### src/rtl/mem_arbiter_pkg.sv
// Shared types and default sizing for the fetch/data memory arbiter.
package mem_arb_pkg;

  localparam int DEF_ADDR_W       = 32;
  localparam int DEF_DATA_W       = 32;
  localparam int DEF_STARVE_LIMIT = 4;
  localparam int DEF_TIMEOUT      = 16;

  typedef enum logic [1:0] {
    IDLE,
    BUSY_I,
    BUSY_D,
    ERR
  } arb_state_t;

  // Bits needed to hold any value in 0..max_val.
  function automatic int cnt_width(input int max_val);
    return (max_val < 1) ? 1 : $clog2(max_val + 1);
  endfunction

endpackage

### src/rtl/mem_arbiter_if.sv
// Requester-side and memory-side signals of the arbiter, bundled for port connection.
interface mem_arbiter_if
  import mem_arb_pkg::*;
#(
  parameter int ADDR_W = DEF_ADDR_W,
  parameter int DATA_W = DEF_DATA_W
);

  logic              IReq;
  logic [ADDR_W-1:0] IAddr;
  logic [DATA_W-1:0] IRdata;
  logic              IReady;
  logic              DReq;
  logic              DWe;
  logic [ADDR_W-1:0] DAddr;
  logic [DATA_W-1:0] DWdata;
  logic [DATA_W-1:0] DRdata;
  logic              DReady;
  logic              MemReq;
  logic              MemWe;
  logic [ADDR_W-1:0] MemAddr;
  logic [DATA_W-1:0] MemWdata;
  logic [DATA_W-1:0] MemRdata;
  logic              MemAck;
  logic              StallI;
  logic              StallD;
  logic              Err;

  // The arbiter itself.
  modport slave (
    input  IReq, IAddr, DReq, DWe, DAddr, DWdata, MemRdata, MemAck,
    output IRdata, IReady, DRdata, DReady, MemReq, MemWe, MemAddr, MemWdata,
           StallI, StallD, Err
  );

  // The environment: requesters plus memory.
  modport master (
    output IReq, IAddr, DReq, DWe, DAddr, DWdata, MemRdata, MemAck,
    input  IRdata, IReady, DRdata, DReady, MemReq, MemWe, MemAddr, MemWdata,
           StallI, StallD, Err
  );

endinterface

### src/rtl/mem_arbiter_timeout_counter.sv
// Busy-cycle counter; expired flags the last allowed cycle without an acknowledge.
module timeout_counter
  import mem_arb_pkg::*;
#(
  parameter int LIMIT = DEF_TIMEOUT
) (
  input  logic clk,
  input  logic rst_n,
  input  logic clr,
  input  logic en,
  output logic expired
);

  localparam int W = cnt_width(LIMIT - 1);
  localparam logic [W-1:0] LAST = W'(LIMIT - 1);

  logic [W-1:0] cnt;

  // NOTE: sequential state uses non-blocking assignments so every flop samples pre-edge values.
  always_ff @(posedge clk or negedge rst_n) begin
    if (!rst_n) begin
      cnt <= '0;
    end else if (clr) begin
      cnt <= '0;
    end else if (en && !expired) begin
      cnt <= cnt + 1'b1;
    end
  end

  assign expired = (cnt == LAST);

endmodule

### src/rtl/mem_arbiter.sv
// Shares one single-port memory between a fetch and a data requester, with
// starvation-bounded data priority and a sticky timeout error.
module mem_arbiter
  import mem_arb_pkg::*;
#(
  parameter int ADDR_W       = DEF_ADDR_W,
  parameter int DATA_W       = DEF_DATA_W,
  parameter int STARVE_LIMIT = DEF_STARVE_LIMIT,
  parameter int TIMEOUT      = DEF_TIMEOUT
) (
  input logic          clk,
  input logic          rst,
  mem_arbiter_if.slave bus
);

  localparam int SW = cnt_width(STARVE_LIMIT);
  localparam logic [SW-1:0] STARVE_MAX = SW'(STARVE_LIMIT);

  arb_state_t        state;
  logic [SW-1:0]     starve_cnt;
  logic              sel_d;
  logic              grant_d;
  logic              grant_i;
  logic              busy;
  logic              expired;
  logic [ADDR_W-1:0] grant_addr;
  logic [DATA_W-1:0] grant_wdata;

  // Data wins the selection unless fetch has waited too long; a requester still
  // showing its Ready pulse is held off so a lingering Req is not granted twice.
  // NOTE: every always_comb output gets a default first so no latch is inferred.
  always_comb begin
    sel_d       = bus.DReq && (!bus.IReq || (starve_cnt < STARVE_MAX));
    grant_d     = 1'b0;
    grant_i     = 1'b0;
    grant_addr  = bus.IAddr;
    grant_wdata = bus.MemWdata;
    if (state == IDLE) begin
      grant_d = sel_d && !bus.DReady;
      grant_i = !sel_d && bus.IReq && !bus.IReady;
    end
    if (sel_d) begin
      grant_addr  = bus.DAddr;
      grant_wdata = bus.DWdata;
    end
  end

  assign busy = (state == BUSY_I) || (state == BUSY_D);

  timeout_counter #(
    .LIMIT (TIMEOUT)
  ) u_wait_cnt (
    .clk     (clk),
    .rst_n   (rst),
    .clr     (grant_d || grant_i),
    .en      (busy && !bus.MemAck),
    .expired (expired)
  );

  // NOTE: every register here, data paths included, is cleared by reset so no X leaks out.
  always_ff @(posedge clk or negedge rst) begin
    if (!rst) begin
      state        <= IDLE;
      starve_cnt   <= '0;
      bus.MemReq   <= 1'b0;
      bus.MemWe    <= 1'b0;
      bus.MemAddr  <= '0;
      bus.MemWdata <= '0;
      bus.IReady   <= 1'b0;
      bus.DReady   <= 1'b0;
      bus.IRdata   <= '0;
      bus.DRdata   <= '0;
      bus.Err      <= 1'b0;
    end else begin
      bus.IReady <= 1'b0;
      bus.DReady <= 1'b0;
      unique case (state)
        IDLE: begin
          if (grant_d || grant_i) begin
            state        <= grant_d ? BUSY_D : BUSY_I;
            bus.MemReq   <= 1'b1;
            bus.MemWe    <= grant_d && bus.DWe;
            bus.MemAddr  <= grant_addr;
            bus.MemWdata <= grant_wdata;
          end
          if (grant_i || (grant_d && !bus.IReq)) begin
            starve_cnt <= '0;
          end else if (grant_d && starve_cnt != STARVE_MAX) begin
            starve_cnt <= starve_cnt + 1'b1;
          end
        end
        BUSY_I, BUSY_D: begin
          if (bus.MemAck) begin
            state      <= IDLE;
            bus.MemReq <= 1'b0;
            if (state == BUSY_I) begin
              bus.IRdata <= bus.MemRdata;
              bus.IReady <= 1'b1;
            end else begin
              bus.DRdata <= bus.MemRdata;
              bus.DReady <= 1'b1;
            end
          end else if (expired) begin
            state      <= ERR;
            bus.MemReq <= 1'b0;
            bus.Err    <= 1'b1;
          end
        end
        ERR: begin
          state <= ERR;
        end
        default: state <= IDLE;
      endcase
    end
  end

  assign bus.StallI = bus.IReq & ~bus.IReady;
  assign bus.StallD = bus.DReq & ~bus.DReady;

endmodule

### src/flat_wrapper.sv
// flat-port wrapper written by rule: the top's interface ports become plain ports
module mem_arbiter_flat import mem_arb_pkg::*;
#(
  parameter int ADDR_W       = DEF_ADDR_W,
  parameter int DATA_W       = DEF_DATA_W,
  parameter int STARVE_LIMIT = DEF_STARVE_LIMIT,
  parameter int TIMEOUT      = DEF_TIMEOUT
)
  (clk, rst, bus_IReq, bus_IAddr, bus_DReq, bus_DWe, bus_DAddr, bus_DWdata, bus_MemRdata, bus_MemAck, bus_IRdata, bus_IReady, bus_DRdata, bus_DReady, bus_MemReq, bus_MemWe, bus_MemAddr, bus_MemWdata, bus_StallI, bus_StallD, bus_Err);
  mem_arbiter_if #(.ADDR_W(ADDR_W), .DATA_W(DATA_W)) bus_i ();
  input logic clk;
  input logic rst;
  input wire logic [$bits(bus_i.IReq)-1:0] bus_IReq;
  input wire logic [$bits(bus_i.IAddr)-1:0] bus_IAddr;
  input wire logic [$bits(bus_i.DReq)-1:0] bus_DReq;
  input wire logic [$bits(bus_i.DWe)-1:0] bus_DWe;
  input wire logic [$bits(bus_i.DAddr)-1:0] bus_DAddr;
  input wire logic [$bits(bus_i.DWdata)-1:0] bus_DWdata;
  input wire logic [$bits(bus_i.MemRdata)-1:0] bus_MemRdata;
  input wire logic [$bits(bus_i.MemAck)-1:0] bus_MemAck;
  output wire logic [$bits(bus_i.IRdata)-1:0] bus_IRdata;
  output wire logic [$bits(bus_i.IReady)-1:0] bus_IReady;
  output wire logic [$bits(bus_i.DRdata)-1:0] bus_DRdata;
  output wire logic [$bits(bus_i.DReady)-1:0] bus_DReady;
  output wire logic [$bits(bus_i.MemReq)-1:0] bus_MemReq;
  output wire logic [$bits(bus_i.MemWe)-1:0] bus_MemWe;
  output wire logic [$bits(bus_i.MemAddr)-1:0] bus_MemAddr;
  output wire logic [$bits(bus_i.MemWdata)-1:0] bus_MemWdata;
  output wire logic [$bits(bus_i.StallI)-1:0] bus_StallI;
  output wire logic [$bits(bus_i.StallD)-1:0] bus_StallD;
  output wire logic [$bits(bus_i.Err)-1:0] bus_Err;
  assign bus_i.IReq = bus_IReq;
  assign bus_i.IAddr = bus_IAddr;
  assign bus_i.DReq = bus_DReq;
  assign bus_i.DWe = bus_DWe;
  assign bus_i.DAddr = bus_DAddr;
  assign bus_i.DWdata = bus_DWdata;
  assign bus_i.MemRdata = bus_MemRdata;
  assign bus_i.MemAck = bus_MemAck;
  assign bus_IRdata = bus_i.IRdata;
  assign bus_IReady = bus_i.IReady;
  assign bus_DRdata = bus_i.DRdata;
  assign bus_DReady = bus_i.DReady;
  assign bus_MemReq = bus_i.MemReq;
  assign bus_MemWe = bus_i.MemWe;
  assign bus_MemAddr = bus_i.MemAddr;
  assign bus_MemWdata = bus_i.MemWdata;
  assign bus_StallI = bus_i.StallI;
  assign bus_StallD = bus_i.StallD;
  assign bus_Err = bus_i.Err;
  mem_arbiter #(.ADDR_W(ADDR_W), .DATA_W(DATA_W), .STARVE_LIMIT(STARVE_LIMIT), .TIMEOUT(TIMEOUT)) u_core (.clk(clk), .rst(rst), .bus(bus_i));
endmodule
### config.mk
export PLATFORM = asap7
export DESIGN_NAME = mem_arbiter_flat
export DESIGN_NICKNAME = d
export VERILOG_FILES = /design/src/rtl/mem_arbiter_pkg.sv /design/src/rtl/mem_arbiter_if.sv /design/src/rtl/mem_arbiter_timeout_counter.sv /design/src/rtl/mem_arbiter.sv /design/src/flat_wrapper.sv
export SDC_FILE = /design/constraint.sdc
export NUM_CORES = 1
export LEC_CHECK = 0
export ABC_CLOCK_PERIOD_IN_PS = 170
export BUFFER_PORTS_ARGS = -buffer_cell BUFx2_ASAP7_75t_R
export CAP_MARGIN = 20
export CORE_ASPECT_RATIO = 1.4
export CORE_UTILIZATION = 35
export CORNER = BC
export CTS_CLUSTER_SIZE = 40
export DETAILED_ROUTE_END_ITERATION = 8
export SYNTH_ARGS = -nofsm -noshare
export SYNTH_HDL_FRONTEND = slang
export SYNTH_SLANG_ARGS = --single-unit
### constraint.sdc
# times in ps, capacitances in fF
create_clock -name clk -period 170 [get_ports clk]
set_input_delay 34 -clock clk [delete_from_list [all_inputs] [get_ports clk]]
set_output_delay 34 -clock clk [all_outputs]
set_load 0.5 [all_outputs]
### asap7_excerpts/config.mk
# From asap7/config.mk (excerpt)
# The design's config.mk overrides what is set with ?=.
export DONT_USE_CELLS          = *x1p*_ASAP7* *xp*_ASAP7*
export DONT_USE_CELLS          += SDF* ICG*
export PLACE_DENSITY ?= 0.60
export MIN_ROUTING_LAYER       ?= M2
export MIN_CLK_ROUTING_LAYER   ?= M4
export MAX_ROUTING_LAYER       ?= M7
### asap7_excerpts/tech.lef
# From asap7/lef/asap7_tech_1x_201209.lef (excerpt)
LAYER M2
  TYPE ROUTING ;
  DIRECTION HORIZONTAL ;
  WIDTH 0.018 ;
  PITCH 0.045 0.036 ;
END M2
LAYER M3
  TYPE ROUTING ;
  DIRECTION VERTICAL ;
  PITCH 0.036 ;
  WIDTH 0.018 ;
END M3
LAYER M4
  TYPE ROUTING ;
  DIRECTION HORIZONTAL ;
  PITCH 0.048 ;
  WIDTH 0.024 ;
END M4
LAYER M5
  TYPE ROUTING ;
  DIRECTION VERTICAL ;
  PITCH 0.048 ;
  WIDTH 0.024 ;
END M5
LAYER M6
  TYPE ROUTING ;
  DIRECTION HORIZONTAL ;
  PITCH 0.064 ;
  WIDTH 0.032 ;
END M6
LAYER M7
  TYPE ROUTING ;
  DIRECTION VERTICAL ;
  PITCH 0.064 ;
  WIDTH 0.032 ;
  TYPE ROUTING ;
  DIRECTION VERTICAL ;
END M7
# From asap7/lef/asap7sc7p5t_28_R_1x_220121a.lef (excerpt)
SITE asap7sc7p5t
  CLASS CORE ;
  SIZE 0.054 BY 0.270 ;
END asap7sc7p5t
### asap7_excerpts/setRC.tcl
# From asap7/setRC.tcl (excerpt)
# Resistance in kohm and capacitance in fF, per um of wire. Final timing uses extracted values instead.
set_layer_rc -layer M2 -resistance 4.62311E-02 -capacitance 1.84542E-01
set_layer_rc -layer M3 -resistance 3.63251E-02 -capacitance 1.53955E-01
set_layer_rc -layer M4 -resistance 2.03083E-02 -capacitance 1.89434E-01
set_layer_rc -layer M5 -resistance 1.93005E-02 -capacitance 1.71593E-01
set_layer_rc -layer M6 -resistance 1.18619E-02 -capacitance 1.76146E-01
set_layer_rc -layer M7 -resistance 1.25311E-02 -capacitance 1.47030E-01
set_wire_rc -signal -resistance 3.23151E-02 -capacitance 1.73323E-01
set_wire_rc -clock -resistance 5.13971E-02 -capacitance 1.44549E-01
### asap7_excerpts/cells.lib
/* Excerpt of the cell library that the flow read, with its values unchanged. It holds, for a
   selection of cell families, the type with the most instances after synthesis of run 1. Some cells
   of the worst setup path after layout of run 1 are included. Some of that path's arcs have their
   delay table, with only the index points near the path's slews and loads. Of an arc's conditions,
   only those that set its delay on the path are kept. All files have the units and conditions of
   the first. Everything else is left out. */
/* asap7/lib/NLDM/asap7sc7p5t_AO_RVT_FF_nldm_211120.lib.gz */
library (asap7sc7p5t_AO_RVT_FF_nldm_211120) {
  delay_model : table_lookup;
  capacitive_load_unit (1,ff);
  leakage_power_unit : "1pW";
  time_unit : "1ps";
  voltage_unit : "1V";
  input_threshold_pct_fall : 50;
  input_threshold_pct_rise : 50;
  nom_temperature : 0;
  nom_voltage : 0.77;
  output_threshold_pct_fall : 50;
  output_threshold_pct_rise : 50;
  slew_lower_threshold_pct_fall : 10;
  slew_lower_threshold_pct_rise : 10;
  slew_upper_threshold_pct_fall : 90;
  slew_upper_threshold_pct_rise : 90;
  operating_conditions (PVT_0P77V_0C) {
    process : 1;
    temperature : 0;
    voltage : 0.77;
  }
  cell (AO21x1_ASAP7_75t_R) {
    area : 0.08748;
    leakage_power () {
      value : 82.0151;
    }
    pin (Y) {
      direction : output;
      function : "(A1 * A2) + (B)";
    }
    pin (A1) {
      direction : input;
      capacitance : 0.620008;
    }
    pin (A2) {
      direction : input;
      capacitance : 0.634173;
    }
    pin (B) {
      direction : input;
      capacitance : 0.634463;
    }
  }
}
/* asap7/lib/NLDM/asap7sc7p5t_INVBUF_RVT_FF_nldm_220122.lib.gz */
library (asap7sc7p5t_INVBUF_RVT_FF_nldm_211120) {
  lu_table_template (delay_template_7x7_x1) {
    variable_1 : input_net_transition;
    variable_2 : total_output_net_capacitance;
  }
  cell (BUFx6f_ASAP7_75t_R) {
    area : 0.1458;
    pin (Y) {
      direction : output;
      function : "A";
      timing () {
        related_pin : "A";
        timing_sense : positive_unate;
        timing_type : combinational;
        cell_rise (delay_template_7x7_x1) {
          index_1 ("5, 10, 20");
          index_2 ("2.88, 5.76, 11.52, 23.04");
          values ( \
            "11.1796, 12.8783, 15.8158, 21.211", \
            "12.7552, 14.4453, 17.3573, 22.7503", \
            "15.2904, 17.0001, 19.9247, 25.3504" \
          );
        }
      }
    }
    pin (A) {
      direction : input;
      capacitance : 1.33316;
    }
  }
  cell (INVx1_ASAP7_75t_R) {
    area : 0.04374;
    leakage_power () {
      value : 32.6162;
    }
    pin (Y) {
      direction : output;
      function : "!A";
    }
    pin (A) {
      direction : input;
      capacitance : 0.683716;
    }
  }
}
/* asap7/lib/NLDM/asap7sc7p5t_OA_RVT_FF_nldm_211120.lib.gz */
library (asap7sc7p5t_OA_RVT_FF_nldm_211120) {
  lu_table_template (delay_template_7x7_x1) {
    variable_1 : input_net_transition;
    variable_2 : total_output_net_capacitance;
  }
  cell (OAI21x1_ASAP7_75t_R) {
    area : 0.11664;
    pin (Y) {
      direction : output;
      function : "(!A1 * !A2) + (!B)";
      timing () {
        related_pin : "B";
        timing_sense : negative_unate;
        timing_type : combinational;
        when : "(!A1 * A2)";
        cell_fall (delay_template_7x7_x1) {
          index_1 ("5, 10, 20");
          index_2 ("0.72, 1.44, 2.88, 5.76");
          values ( \
            "6.41503, 7.94793, 10.8912, 16.7177", \
            "7.78411, 9.36725, 12.2977, 18.1639", \
            "9.66994, 11.7389, 15.2334, 21.1872" \
          );
        }
      }
    }
    pin (A1) {
      direction : input;
      capacitance : 1.23921;
    }
    pin (A2) {
      direction : input;
      capacitance : 1.07892;
    }
    pin (B) {
      direction : input;
      capacitance : 1.37889;
    }
  }
}
/* asap7/lib/NLDM/asap7sc7p5t_SIMPLE_RVT_FF_nldm_211120.lib.gz */
library (asap7sc7p5t_SIMPLE_RVT_FF_nldm_250407) {
  lu_table_template (delay_template_7x7) {
    variable_1 : input_net_transition;
    variable_2 : total_output_net_capacitance;
  }
  cell (AND4x2_ASAP7_75t_R) {
    area : 0.11664;
    pin (Y) {
      direction : output;
      function : "(A * B * C * D)";
      timing () {
        related_pin : "B";
        timing_sense : positive_unate;
        timing_type : combinational;
        cell_rise (delay_template_7x7) {
          index_1 ("20, 40");
          index_2 ("2.88, 5.76, 11.52");
          values ( \
            "31.3066, 36.6259, 45.605", \
            "35.1173, 40.4947, 49.5146" \
          );
        }
      }
    }
    pin (A) {
      direction : input;
      capacitance : 0.656848;
    }
    pin (B) {
      direction : input;
      capacitance : 0.613642;
    }
    pin (C) {
      direction : input;
      capacitance : 0.611367;
    }
    pin (D) {
      direction : input;
      capacitance : 0.629098;
    }
  }
  cell (NAND2x2_ASAP7_75t_R) {
    area : 0.1458;
    pin (Y) {
      direction : output;
      function : "(!A) + (!B)";
      timing () {
        related_pin : "A";
        timing_sense : negative_unate;
        timing_type : combinational;
        cell_rise (delay_template_7x7) {
          index_1 ("5, 10");
          index_2 ("2.88, 5.76, 11.52");
          values ( \
            "9.71987, 13.6363, 21.3366", \
            "11.3785, 15.3199, 23.0438" \
          );
        }
      }
    }
    pin (A) {
      direction : input;
      capacitance : 2.09909;
    }
    pin (B) {
      direction : input;
      capacitance : 2.22176;
    }
  }
}
/* asap7/lib/NLDM/asap7sc7p5t_SEQ_RVT_FF_nldm_220123.lib */
library (asap7sc7p5t_SEQ_RVT_FF_nldm_220123) {
  lu_table_template (delay_template_7x7) {
    variable_1 : input_net_transition;
    variable_2 : total_output_net_capacitance;
  }
  cell (DFFASRHQNx1_ASAP7_75t_R) {
    area : 0.37908;
    leakage_power () {
      value : 190.671;
    }
    pin (QN) {
      direction : output;
      function : "IQN";
      timing () {
        related_pin : "CLK";
        timing_sense : non_unate;
        timing_type : rising_edge;
        cell_rise (delay_template_7x7) {
          index_1 ("10, 20");
          index_2 ("1.44, 2.88");
          values ( \
            "42.001, 47.8334", \
            "44.7092, 50.5411" \
          );
        }
      }
    }
    pin (CLK) {
      direction : input;
      capacitance : 0.503152;
    }
    pin (D) {
      direction : input;
      capacitance : 0.623429;
    }
    pin (RESETN) {
      direction : input;
      capacitance : 0.802909;
    }
    pin (SETN) {
      direction : input;
      capacitance : 1.16446;
    }
    ff (IQN,IQNN) {
      clear : "!SETN";
      clocked_on : "CLK";
      next_state : "!D";
      preset : "!RESETN";
    }
  }
}
## Cells and area after synthesis of run 1, for the excerpt's cell types

Cells by type:

| cell type | number | total area (µm²) |
|---|---|---|
| INVx1 | 145 | 6.342 |
| DFFASRHQNx1 | 142 | 53.829 |
| AO21x1 | 96 | 8.398 |
| BUFx6f | 3 | 0.437 |
| OAI21x1 | 3 | 0.350 |
| other types (24) | 273 | 27.542 |
| total | 662 | 96.899 |

## Slew, load and delay along the final worst setup path of run 1

Loads are pin plus wire capacitance. Wire resistance can move a delay away from a plain table lookup.

- Kind: register to register
- Clock arrival at the launching flip-flop: 61.6 ps

Arcs:

| cell type | timing arc | edges | input wire delay (ps) | slew at the input (ps) | output load (fF) | cell delay (ps) | arrival at the output (ps) |
|---|---|---|---|---|---|---|---|
| DFFASRHQNx1 | CLK -> QN | rise -> rise | 0.0 | 11.3 | 2.87 | 48.0 | 109.6 |
| AND4x2 | B -> Y | rise -> rise | 0.2 | 27.5 | 3.17 | 33.2 | 143.0 |
| OAI21x1 | B -> Y | rise -> fall | 0.3 | 17.7 | 2.32 | 13.2 | 156.5 |
| BUFx6f | A -> Y | fall -> fall | 0.2 | 16.9 | 5.31 | 16.7 | 173.4 |
| NAND2x2 | A -> Y | fall -> rise | 0.6 | 8.6 | 3.29 | 11.4 | 185.4 |
| BUFx6f | A -> Y | rise -> rise | 0.2 | 17.8 | 6.54 | 16.6 | 202.2 |
| BUFx6f | A -> Y | rise -> rise | 0.4 | 10.4 | 5.86 | 13.8 | 216.3 |
| OA21x2 | A2 -> Y | rise -> rise | 2.3 | 12.0 | 0.72 | 15.8 | 234.5 |

- Data arrival time: 234.5 ps
- Required time: 217.3 ps
- Path slack: -17.2 ps

==> out/summary.txt, run 1 <==
post-synthesis cell area = 96.9 sq um
Setup Crit Path Kind = register to register
vias in the first global route = 8210
Hold Path Class = primary input to asynchronous set/reset pin
Hold Fails Final Rpt = 0
count of pins over their slew limit = 0
count of final setup violators = 77
worst-path maximum fanout = 6
sequential area share after synthesis = 55.6%
most frequent cells in the layout = 367 x BUFx2, 144 x INVx1, 142 x DFFASRHQNx1, 142 x TIEHIx1, 125 x BUFx3
Core Region = 272 sq um
H-Tree Depth = 4
drt first-iter violations = 203
min Tclk post-route = 187 ps
Crit path largest cell delay = 48 ps
Setup TNS = -832 ps
crit-path leading delay family = flip-flops
worst r2r src = u_core.state[1]$_DFFE_PN0P_
Die Wd = 16.1 microns
Die Ht = 21.7 microns
total track usage = 9.48%
First-pass DRT Iterations = 4
highest-delay cell along the critical path = DFFASRHQNx1
Critical R2R Capture = u_core.bus.MemAddr[6]$_DFFE_PN0P_
Avg Inst Size Synth = 0.146 sq um
CP required = 217 ps
clk_skew = 3.58 ps
drt drc = 0
clk sinks = 142
Worst R2R Setup Slack = -17 ps
worst skew pair latency = 63 ps
Synth cell types = 29
Placer Congestion = 0.576
MaxCap Viol Count = 0
nets@finish = 1451
Final Instance Count excl. Fillers = 1474
area delta synth->final = 61.8%
Logic pwr share = 51.1%
cell-internal power = 0.00523 W
leakage power = 84.0 nW
CP most frequent cell = BUFx6f
drt total wl = 2750 microns
first-pass GRT wire length = 4230 microns
Critical Path Stages = 7
Tcrit/Tclk final = 110%
PwrDens = 48200 nW/um^2
worst path buffer plus inverter count = 3
worst vdd ir = 9450 uV
dominant synthesized flop cell = DFFASRHQNx1
DP Wirelength = 1870 microns
Filler cells = 1432
CTS tree = built
Warnings, synthesis = 1
Post-Synthesis Cells = 662
Root Buffer = BUFx4
clk buf depth = 2
Clock transition at path regs = 11 ps
Ant. Diodes = 0
fmax = 5.34 GHz
IO Count = 269
worst slew pin tran = 68.7 ps
Critical Path End Type = register
CP Cell Sequence = AND4x2, OAI21x1, BUFx6f, NAND2x2, BUFx6f, BUFx6f, OA21x2
Synth top area share = 55.6%
Net Sw Power = 0.00233 W
Worst Reg-to-Reg Cells = 7
Slew headroom = 78.5%
initial core utilization = 35.6%
Area contributors post-synth = DFFASRHQNx1 56%, AO21x1 8.7%, INVx1 6.5%
outcome = finished, violations left
grt ovf = 0
RSZ-0062 raised after global routing = true
vias after detailed routing = 8796
post-route ant nets = 0
largest net degree at the start of global routing = 28
TritonCTS Buffers = 17
post-route setup slack = -17.2 ps
drt via density = 5.97
crit path launch type = register
cell taking the most area after synthesis = DFFASRHQNx1
sw frac = 30.8%
Critical Path AT = 235 ps
dpl ws = -18.6 ps
Port Buffers = 268
Clock power frac = 16.7%
die footprint = 348 sq um
most common cell after layout, fill and taps aside = BUFx2
share of cells above drive strength 1 = 52.2%
asr flop ratio synth = 100%
Synth Register Bits = 142
sequential fraction of design power = 32.2%
# placed instances = 1223
drt wl/cell = 1.87 microns
Rows = 72
violated checks = negative setup slack
==> state kept, by name, indices dropped and copies added, names as in the netlist <==
register and count:
u_core.u_wait_cnt.cnt 4, u_core.bus.MemWdata 32, u_core.bus.DReady 1, u_core.bus.MemReq 1, u_core.bus.DRdata 32, u_core.state 2
u_core.bus.IReady 1, u_core.bus.IRdata 32, u_core.starve_cnt 3, u_core.bus.MemWe 1, u_core.bus.Err 1, u_core.bus.MemAddr 32
==> cell type report <==
type | instances | area (sq um) | area share (%)
clock inverters | 8 | 0.642 | 0.409
multi-input cells | 330 | 35.4 | 22.6
flip-flops and latches | 142 | 53.8 | 34.3
tie cells | 142 | 6.21 | 3.96
clock buffers | 24 | 4.51 | 2.87
well taps | 144 | 4.20 | 2.68
repair buffers | 539 | 45.5 | 29.1
inverters | 145 | 6.36 | 4.06
==> synth_stat cells, types with 2 or more instances <==
| library cell | instances |
|---|---|
| OA21x2 | 34 |
| AO32x1 | 2 |
| AND2x2 | 39 |
| AND4x1 | 3 |
| BUFx2 | 39 |
| AO21x1 | 96 |
| OA211x2 | 34 |
| OAI21x1 | 3 |
| BUFx3 | 3 |
| INVx1 | 145 |
| DFFASRHQNx1 | 142 |
| AO221x1 | 33 |
| NAND2x1 | 3 |
| OR4x1 | 3 |
| NOR2x1 | 63 |
| BUFx6f | 3 |
| AND3x1 | 5 |
==> repair_timing <==
item,CTS,global route
endpoints found under the setup margin,99,150
endpoints found under the hold margin,148,0
gates resized for setup,76,59
hold buffers,133,0
cloned,12,7
pin swaps,36,20
setup buffers,23,50
==> kinds of logic (layout without fill, tap and decap cells) <==
group / after synthesis / after routing / synth area share, %
and+or+nand+nor: 119 / 119 / 11.0
xor gates and xnor gates: 2 / 2 / 0.331
buffers and inverters: 190 / 716 / 10.2
DFF: 142 / 142 / 55.6
adders and majority gates: 1 / 1 / 0.135
AOI/OAI and AO/OA: 207 / 208 / 22.7
other: 1 / 142 / 0.0451
==> worst min-delay path, cell delays in order <==
cell and delay (ps):
BUFx2 10, BUFx3 19, BUFx3 24
==> through the flow <==
stage	total power [W]	hold slack [ps]	utilization [%]	area (sq um)
after floorplan	0.00439	17.1	-	104
after global placement	0.00546	38.5	47.7	130
after detailed placement	0.00547	39.0	47.7	130
after CTS	0.00716	1.48	55.4	151
after global routing	0.00783	0.777	57.6	157
final	0.00755	4.98	57.6	157
==> worst max path at each step <==
stage | from | endpoint
after floorplan | u_core.state[1]$_DFFE_PN0P_ | u_core.state[0]$_DFFE_PN0P_
after global placement | bus_DReq | u_core.state[0]$_DFFE_PN0P_
after detailed placement | bus_DReq | u_core.state[0]$_DFFE_PN0P_
after CTS | u_core.bus.DReady$_DFF_PN0_ | bus_StallD
after global routing | u_core.bus.DReady$_DFF_PN0_ | bus_StallD
final | u_core.state[1]$_DFFE_PN0P_ | u_core.bus.MemAddr[6]$_DFFE_PN0P_
==> power groups by stage <==
stage | Combinational [W] | Clock [W] | Sequential, W
after floorplan | 0.00193 | 0 | 0.00246
after global placement | 0.00297 | 0 | 0.00249
after detailed placement | 0.00299 | 0 | 0.00248
after CTS | 0.00341 | 0.00128 | 0.00246
after global routing | 0.00404 | 0.00133 | 0.00246
final | 0.00386 | 0.00126 | 0.00243
==> per-layer routing <==
layer	track usage [%]	wire length, microns
M2	19.1	952
M3	19.8	1390
M4	3.87	281
M5	3.60	124
M6	0	0
M7	0	0
Note: power is estimated with default switching activity, not from simulation.
==> inputs of run 2 (changes only) <==
--- a/config.mk
+++ b/config.mk
@@ -15,4 +15,6 @@
 export DETAILED_ROUTE_END_ITERATION = 8
 export SYNTH_ARGS = -nofsm -noshare
 export SYNTH_HDL_FRONTEND = slang
+export SYNTH_HIERARCHICAL = 1
+export SYNTH_MINIMUM_KEEP_SIZE = 0
 export SYNTH_SLANG_ARGS = --single-unit
==> run 2 against run 1 <==
Compared with the run above: the flow still finishes with violations (negative setup slack); area after synthesis rose by 1.0%; sequential share of layout area rose by 0.093 points; die area rose by 0.93%; hold slack improved by 0.25 ps; cell count fell by 0.95%; via count fell by 1.3%; cell area fell by 0.27%; combinational power fell by 2%; largest cell class unchanged.
==> out/summary.txt, run 2 <==
outcome = finished, violations left
violated checks = negative setup slack
area delta synth->final = 59.7%
RSZ-0062 raised after global routing = true
First-pass DRT Iterations = 4
fmax = 5.37 GHz
most common cell after layout, fill and taps aside = BUFx2
share of cells above drive strength 1 = 51.6%
PwrDens = 48700 nW/um^2
asr flop ratio synth = 100%
drt via density = 5.95
xor-xnor portion of the synthesized cell area = 0.164%
Filler cells = 1470
Slew headroom = 74.6%
Synth Register Bits = 142
clk sinks = 142
Placer Congestion = 0.556
nets@finish = 1437
Area contributors post-synth = DFFASRHQNx1 55%, AO21x1 8.1%, INVx1 6.4%
worst vdd ir = 11100 uV
min Tclk post-route = 186 ps
leakage power = 82.3 nW
Final Util = 57.1%
drt first-iter violations = 191
total track usage = 9.51%
TritonCTS Buffers = 17
count of final setup violators = 76
drt total wl = 2800 microns
first-pass GRT wire length = 4240 microns
CP required = 218 ps
Die Ht = 21.8 microns
Die Wd = 16.1 microns
vias after detailed routing = 8681
Synth cell types = 33
worst hold path cell count = 4
most numerous cell in the Yosys netlist = INVx1
dpl ws = -10.7 ps
cell taking the most area after synthesis = DFFASRHQNx1
grt ovf = 0
most frequent cells in the layout = 349 x BUFx2, 142 x INVx1, 142 x DFFASRHQNx1, 142 x TIEHIx1, 127 x BUFx3
Critical Path End Type = register
Core Region = 274 sq um
Ant. Diodes = 0
worst-path maximum fanout = 8
clk_skew = 3.20 ps
drt wl/cell = 1.92 microns
Root Buffer = BUFx4
clk buf depth = 2
Avg Inst Size Synth = 0.146 sq um
H-Tree Depth = 4
post-route ant nets = 0
most frequent cells after synthesis = 144 x INVx1, 142 x DFFASRHQNx1, 91 x AO21x1
Pwr Total = 0.00760 W
crit path launch type = register
largest net degree at the start of global routing = 35
Post-Synthesis Cells = 669
Hold Fails Final Rpt = 0
vias in the first global route = 7998
worst skew pair latency = 63 ps
Clock transition at path regs = 12 ps
largest family of logic cells by synthesized area = compound AO/OA/AOI/OAI gates
Tcrit/Tclk final = 109%
Hold Path Class = primary input to register
post-synthesis cell area = 97.9 sq um
DR WL M4 = 294 microns
Rows = 72
WL M3 = 1370 microns
dominant synthesized flop cell = DFFASRHQNx1
Critical Path AT = 234 ps
MaxCap Viol Count = 0
drt drc = 0
Worst Reg-to-Reg Cells = 7
Setup TNS = -883 ps
complex-gate fraction of the synthesized area = 23.1%
die footprint = 352 sq um
IO Count = 269
adder-cell area share of the yosys netlist = 0.134%
Warnings, synthesis = 34
CTS tree = built
wire length on M2 = 1010 microns
simple-gate area share of the yosys netlist = 11.0%
post-route setup slack = -16.1 ps
DP Wirelength = 1930 microns
Synth top area share = 55.0%
Setup Crit Path Kind = register to register
initial core utilization = 35.7%
worst slew pin tran = 81.4 ps
Port Buffers = 268
count of pins over their slew limit = 0
sequential area share after synthesis = 55.0%
## run 2: power breakdown
part / switching [W] / total [W] / leakage, nW / internal [W]
sequential: 0.000319 / 0.00246 / 16.5 / 0.00214
combinational: 0.00151 / 0.00377 / 60.6 / 0.00226
clock: 0.000552 / 0.00138 / 5.21 / 0.000825
## run 2: worst max-delay path: stages (launching register included)
cell and delay, ps:
DFFASRHQNx1 43, BUFx3 15, AND4x2 29, OAI21x1 14
AND2x6 28, BUFx6f 18, INVx5 6, OA21x2 15
## run 2: area by class of cell
| cell class | instances | area, sq um | share of cell area (%) |
|---|---|---|---|
| multi-input cells | 335 | 36.0 | 23.0 |
| repair buffers | 513 | 43.3 | 27.7 |
| inverters | 146 | 6.55 | 4.19 |
| repair inverters | 6 | 0.642 | 0.410 |
| flip-flops and latches | 142 | 53.8 | 34.4 |
| well taps | 144 | 4.20 | 2.69 |
| clock inverters | 9 | 0.831 | 0.532 |
| tie cells | 142 | 6.21 | 3.97 |
| clock buffers | 23 | 4.77 | 3.05 |
## run 2: per-layer routing
| metal | up-vias | share of wire (%) | track usage (%) |
|---|---|---|---|
| M1 | 3290 | - | - |
| M2 | 4657 | 36 | 20.4 |
| M3 | 608 | 49 | 18.7 |
| M4 | 126 | 10 | 4.07 |
| M5 | 0 | 4.6 | 3.68 |
| M6 | 0 | 0 | 0 |
| M7 | - | 0 | 0 |
## run 2: cell families (layout without fill, tap and decap cells)
logic type,count (synthesis),in the layout
AOI/OAI and AO/OA,212,213
other,2,142
DFF,142,142
buffers and inverters,191,697
adders and majority gates,1,1
xor gates and xnor gates,1,1
and+or+nand+nor,120,120
## run 2: final timing paths
kind / endpoint / start / slack [ps]
setup / recovery: u_core/bus.MemAddr[6]$_DFFE_PN0P_ / u_core/bus.DReady$_DFF_PN0_ / -16
hold / removal: u_core/bus.MemWdata[28]$_DFFE_PN0P_ / bus_DWdata[28] / 5
setup reg to reg: u_core/bus.MemAddr[6]$_DFFE_PN0P_ / u_core/bus.DReady$_DFF_PN0_ / -16
hold reg to reg: u_core/bus.Err$_DFFE_PN0P_ / u_core/bus.Err$_DFFE_PN0P_ / 38
max in group asynchronous: u_core/bus.DRdata[17]$_DFFE_PN0P_ / rst / 115
min in group asynchronous: u_core/bus.IRdata[28]$_DFFE_PN0P_ / rst / 14
## run 2: per-stage QoR
step	cells	hold slack [ps]	area, sq um
2_1_floorplan	809	17.1	105
3_3_place_gp	1225	38.2	130
3_5_place_dp	1225	38.6	130
4_1_cts	1412	0.519	150
5_1_grt	1460	0.550	156
6_report	1460	5.23	156
## run 2: what timing repair did
action | 4_1_cts | 5_1_grt
hold buffers | 133 | 1
endpoints found under the hold margin | 154 | 7
resized for setup | 52 | 74
setup buffers | 8 | 46
gates cloned | 14 | 1
pin swaps | 5 | 16
endpoints found under the setup margin | 81 | 182
==> inputs of run 3 (changes only) <==
--- a/config.mk
+++ b/config.mk
@@ -9,10 +9,11 @@
 export BUFFER_PORTS_ARGS = -buffer_cell BUFx2_ASAP7_75t_R
 export CAP_MARGIN = 20
 export CORE_ASPECT_RATIO = 1.4
-export CORE_UTILIZATION = 35
+export CORE_UTILIZATION = 47
 export CORNER = BC
 export CTS_CLUSTER_SIZE = 40
 export DETAILED_ROUTE_END_ITERATION = 8
+export PLACE_DENSITY = 0.79
 export SYNTH_ARGS = -nofsm -noshare
 export SYNTH_HDL_FRONTEND = slang
 export SYNTH_HIERARCHICAL = 1
==> run 3 against run 2 <==
Compared with the run above: the run still ends with negative setup slack unresolved; fmax increased by 1.1%; core utilization grew 19 points; sequential share of layout area grew 0.58 points; combinational power decreased by 4%; first-iteration DRC count increased by 79%; count of clock-buffer cells in the layout is 1 higher.
==> out/summary.txt, run 3 (same netlist as run 2, synthesis figures left out) <==
worst slew pin tran = 92.4 ps
most frequent cells in the layout = 383 x BUFx2, 142 x INVx1, 142 x DFFASRHQNx1, 142 x TIEHIx1, 91 x AO21x1
fmax = 5.43 GHz
vias after detailed routing = 9113
violated checks = negative setup slack
drt via density = 6.38
worst path buffer plus inverter count = 2
Hold Path Class = primary input to asynchronous set/reset pin
Die Ht = 19.1 microns
die footprint = 271 sq um
Root Buffer = BUFx4
PwrDens = 48500 nW/um^2
WL M3 = 1500 microns
drt wl/cell = 2.06 microns
nets@finish = 1427
worst hold slack = 3.60 ps
worst-path maximum fanout = 5
DR WL M4 = 430 microns
Port Buffers = 268
layer with the highest usage = M2
worst r2r src = u_core/state[0]$_DFFE_PN0P_
worst skew pair latency = 62 ps
Ant. Diodes = 0
Multi-input gate area = 36.1 sq um
IO Count = 269
count of pins over their slew limit = 0
Core Region = 203 sq um
Setup Crit Path Kind = register to register
post-route setup slack = -14.1 ps
most common cell after layout, fill and taps aside = BUFx2
M4 Use GR = 5.29%
Clock transition at path regs = 12 ps
highest-delay cell along the critical path = DFFASRHQNx1
final instance area = 154 sq um
count of final setup violators = 74
Rows = 62
crit-path leading delay family = simple AND/OR/NAND/NOR gates
share of cells above drive strength 1 = 51.2%
area delta synth->final = 57.0%
DP Wirelength = 1790 microns
drt total wl = 2950 microns
Setup crit start = u_core/state[0]$_DFFE_PN0P_
TritonCTS Buffers = 17
clk sinks = 142
min Tclk post-route = 184 ps
grt ovf = 0
Slew headroom = 71.1%
Filler cells = 876
worst vdd ir = 19200 uV
Post-DP Area = 129 sq um
CP Cell Sequence = BUFx3, AND4x1, OAI21x1, AND2x6, INVx8, OA22x2
wire length on M2 = 863 microns
outcome = finished, violations left
Critical Path Stages = 6
Placer Congestion = 0.583
largest net degree at the start of global routing = 35
Critical Path End Type = register
Hold Fails Final Rpt = 0
CP required = 217 ps
First-pass DRT Iterations = 4
post-route ant nets = 0
dpl ws = -10.5 ps
RSZ-0062 raised after global routing = true
CTS tree = built
MaxCap Viol Count = 0
leakage power = 80.1 nW
first-pass GRT wire length = 4030 microns
M2 Usage GRT = 24.1%
Crit path largest cell delay = 43 ps
Die Wd = 14.2 microns
H-Tree Depth = 4
initial core utilization = 48.1%
FF+latch area = 53.8 sq um
grt M3 use = 23.9%
Worst Reg-to-Reg Cells = 6
vias in the first global route = 8253
Tcrit/Tclk final = 108%
crit path launch type = register
clk buf depth = 2
clk_skew = 3.36 ps
drt drc = 0
total track usage = 11.7%
Critical Path AT = 231 ps
drt first-iter violations = 342
[run 3: cell count changes in the layout (fill, tap and decap cells not counted), moves of 2 or more]
cell	delta
INVx4	-3
BUFx12f	-6
BUFx2	+34
BUFx3	-49
BUFx6f	+5
INVx3	+6
BUFx4f	+3
INVx5	-4
INVx6	+2
[run 3: stage by stage]
stage	util [%]	total power (W)	setup TNS [ps]	cells
after floorplan	-	0.00442	-798	809
after global placement	63.5	0.00537	-298	1198
after detailed placement	63.5	0.00540	-400	1198
after CTS	71.3	0.00686	-59.7	1366
after global routing	75.6	0.00767	-1060	1429
final	75.6	0.00746	-528	1429
[run 3: metal layers]
| layer | part of all wire, % | up-vias |
|---|---|---|
| M1 | - | 3270 |
| M2 | 29 | 4786 |
| M3 | 51 | 888 |
| M4 | 15 | 169 |
| M5 | 5.3 | 0 |
| M6 | 0 | 0 |
| M7 | 0 | - |
[run 3: final timing paths]
kind | end | slack, ps
worst max register to register | u_core/bus.MemReq$_DFFE_PN0P_ | -14
worst min-delay path | u_core/bus.MemAddr[17]$_DFFE_PN0P_ | 4
max in group asynchronous | u_core/bus.MemWdata[12]$_DFFE_PN0P_ | 120
worst min register to register | u_core/u_wait_cnt/cnt[3]$_DFFE_PN0P_ | 47
worst max-delay path | u_core/bus.MemReq$_DFFE_PN0P_ | -14
min in group clk | u_core/bus.MemWdata[2]$_DFFE_PN0P_ | 6
[run 3: worst register-to-register path: cells and delay by family, from the launching register on]
| kind | cells | stage delay [ps] |
|---|---|---|
| AO/OA/AOI/OAI | 2 | 40 |
| buffers and inverters | 2 | 27 |
| flip-flops | 1 | 43 |
| AND/OR/NAND/NOR | 2 | 60 |
[run 3: area by class of cell]
type | count | area share, %
flip-flops and latches | 142 | 35.0
repair inverters | 7 | 0.465
clock buffers | 24 | 3.22
repair buffers | 501 | 26.8
clock inverters | 7 | 0.351
multi-input cells | 336 | 23.5
well taps | 124 | 2.35
inverters | 146 | 4.27
tie cells | 142 | 4.04
[run 3: what timing repair did]
action	CTS	global route
cloned	3	20
setup buffers	2	42
hold buffers	132	1
setup endpoints to repair	80	130
pin swaps	12	33
gates resized for setup	11	86
hold endpoints to repair	154	1
[run 3: where the power goes]
part / internal (W) / switching (W)
logic: 0.00210 / 0.00153
clock network: 0.000838 / 0.000506
registers: 0.00214 / 0.000341
total: 0.00508 / 0.00238
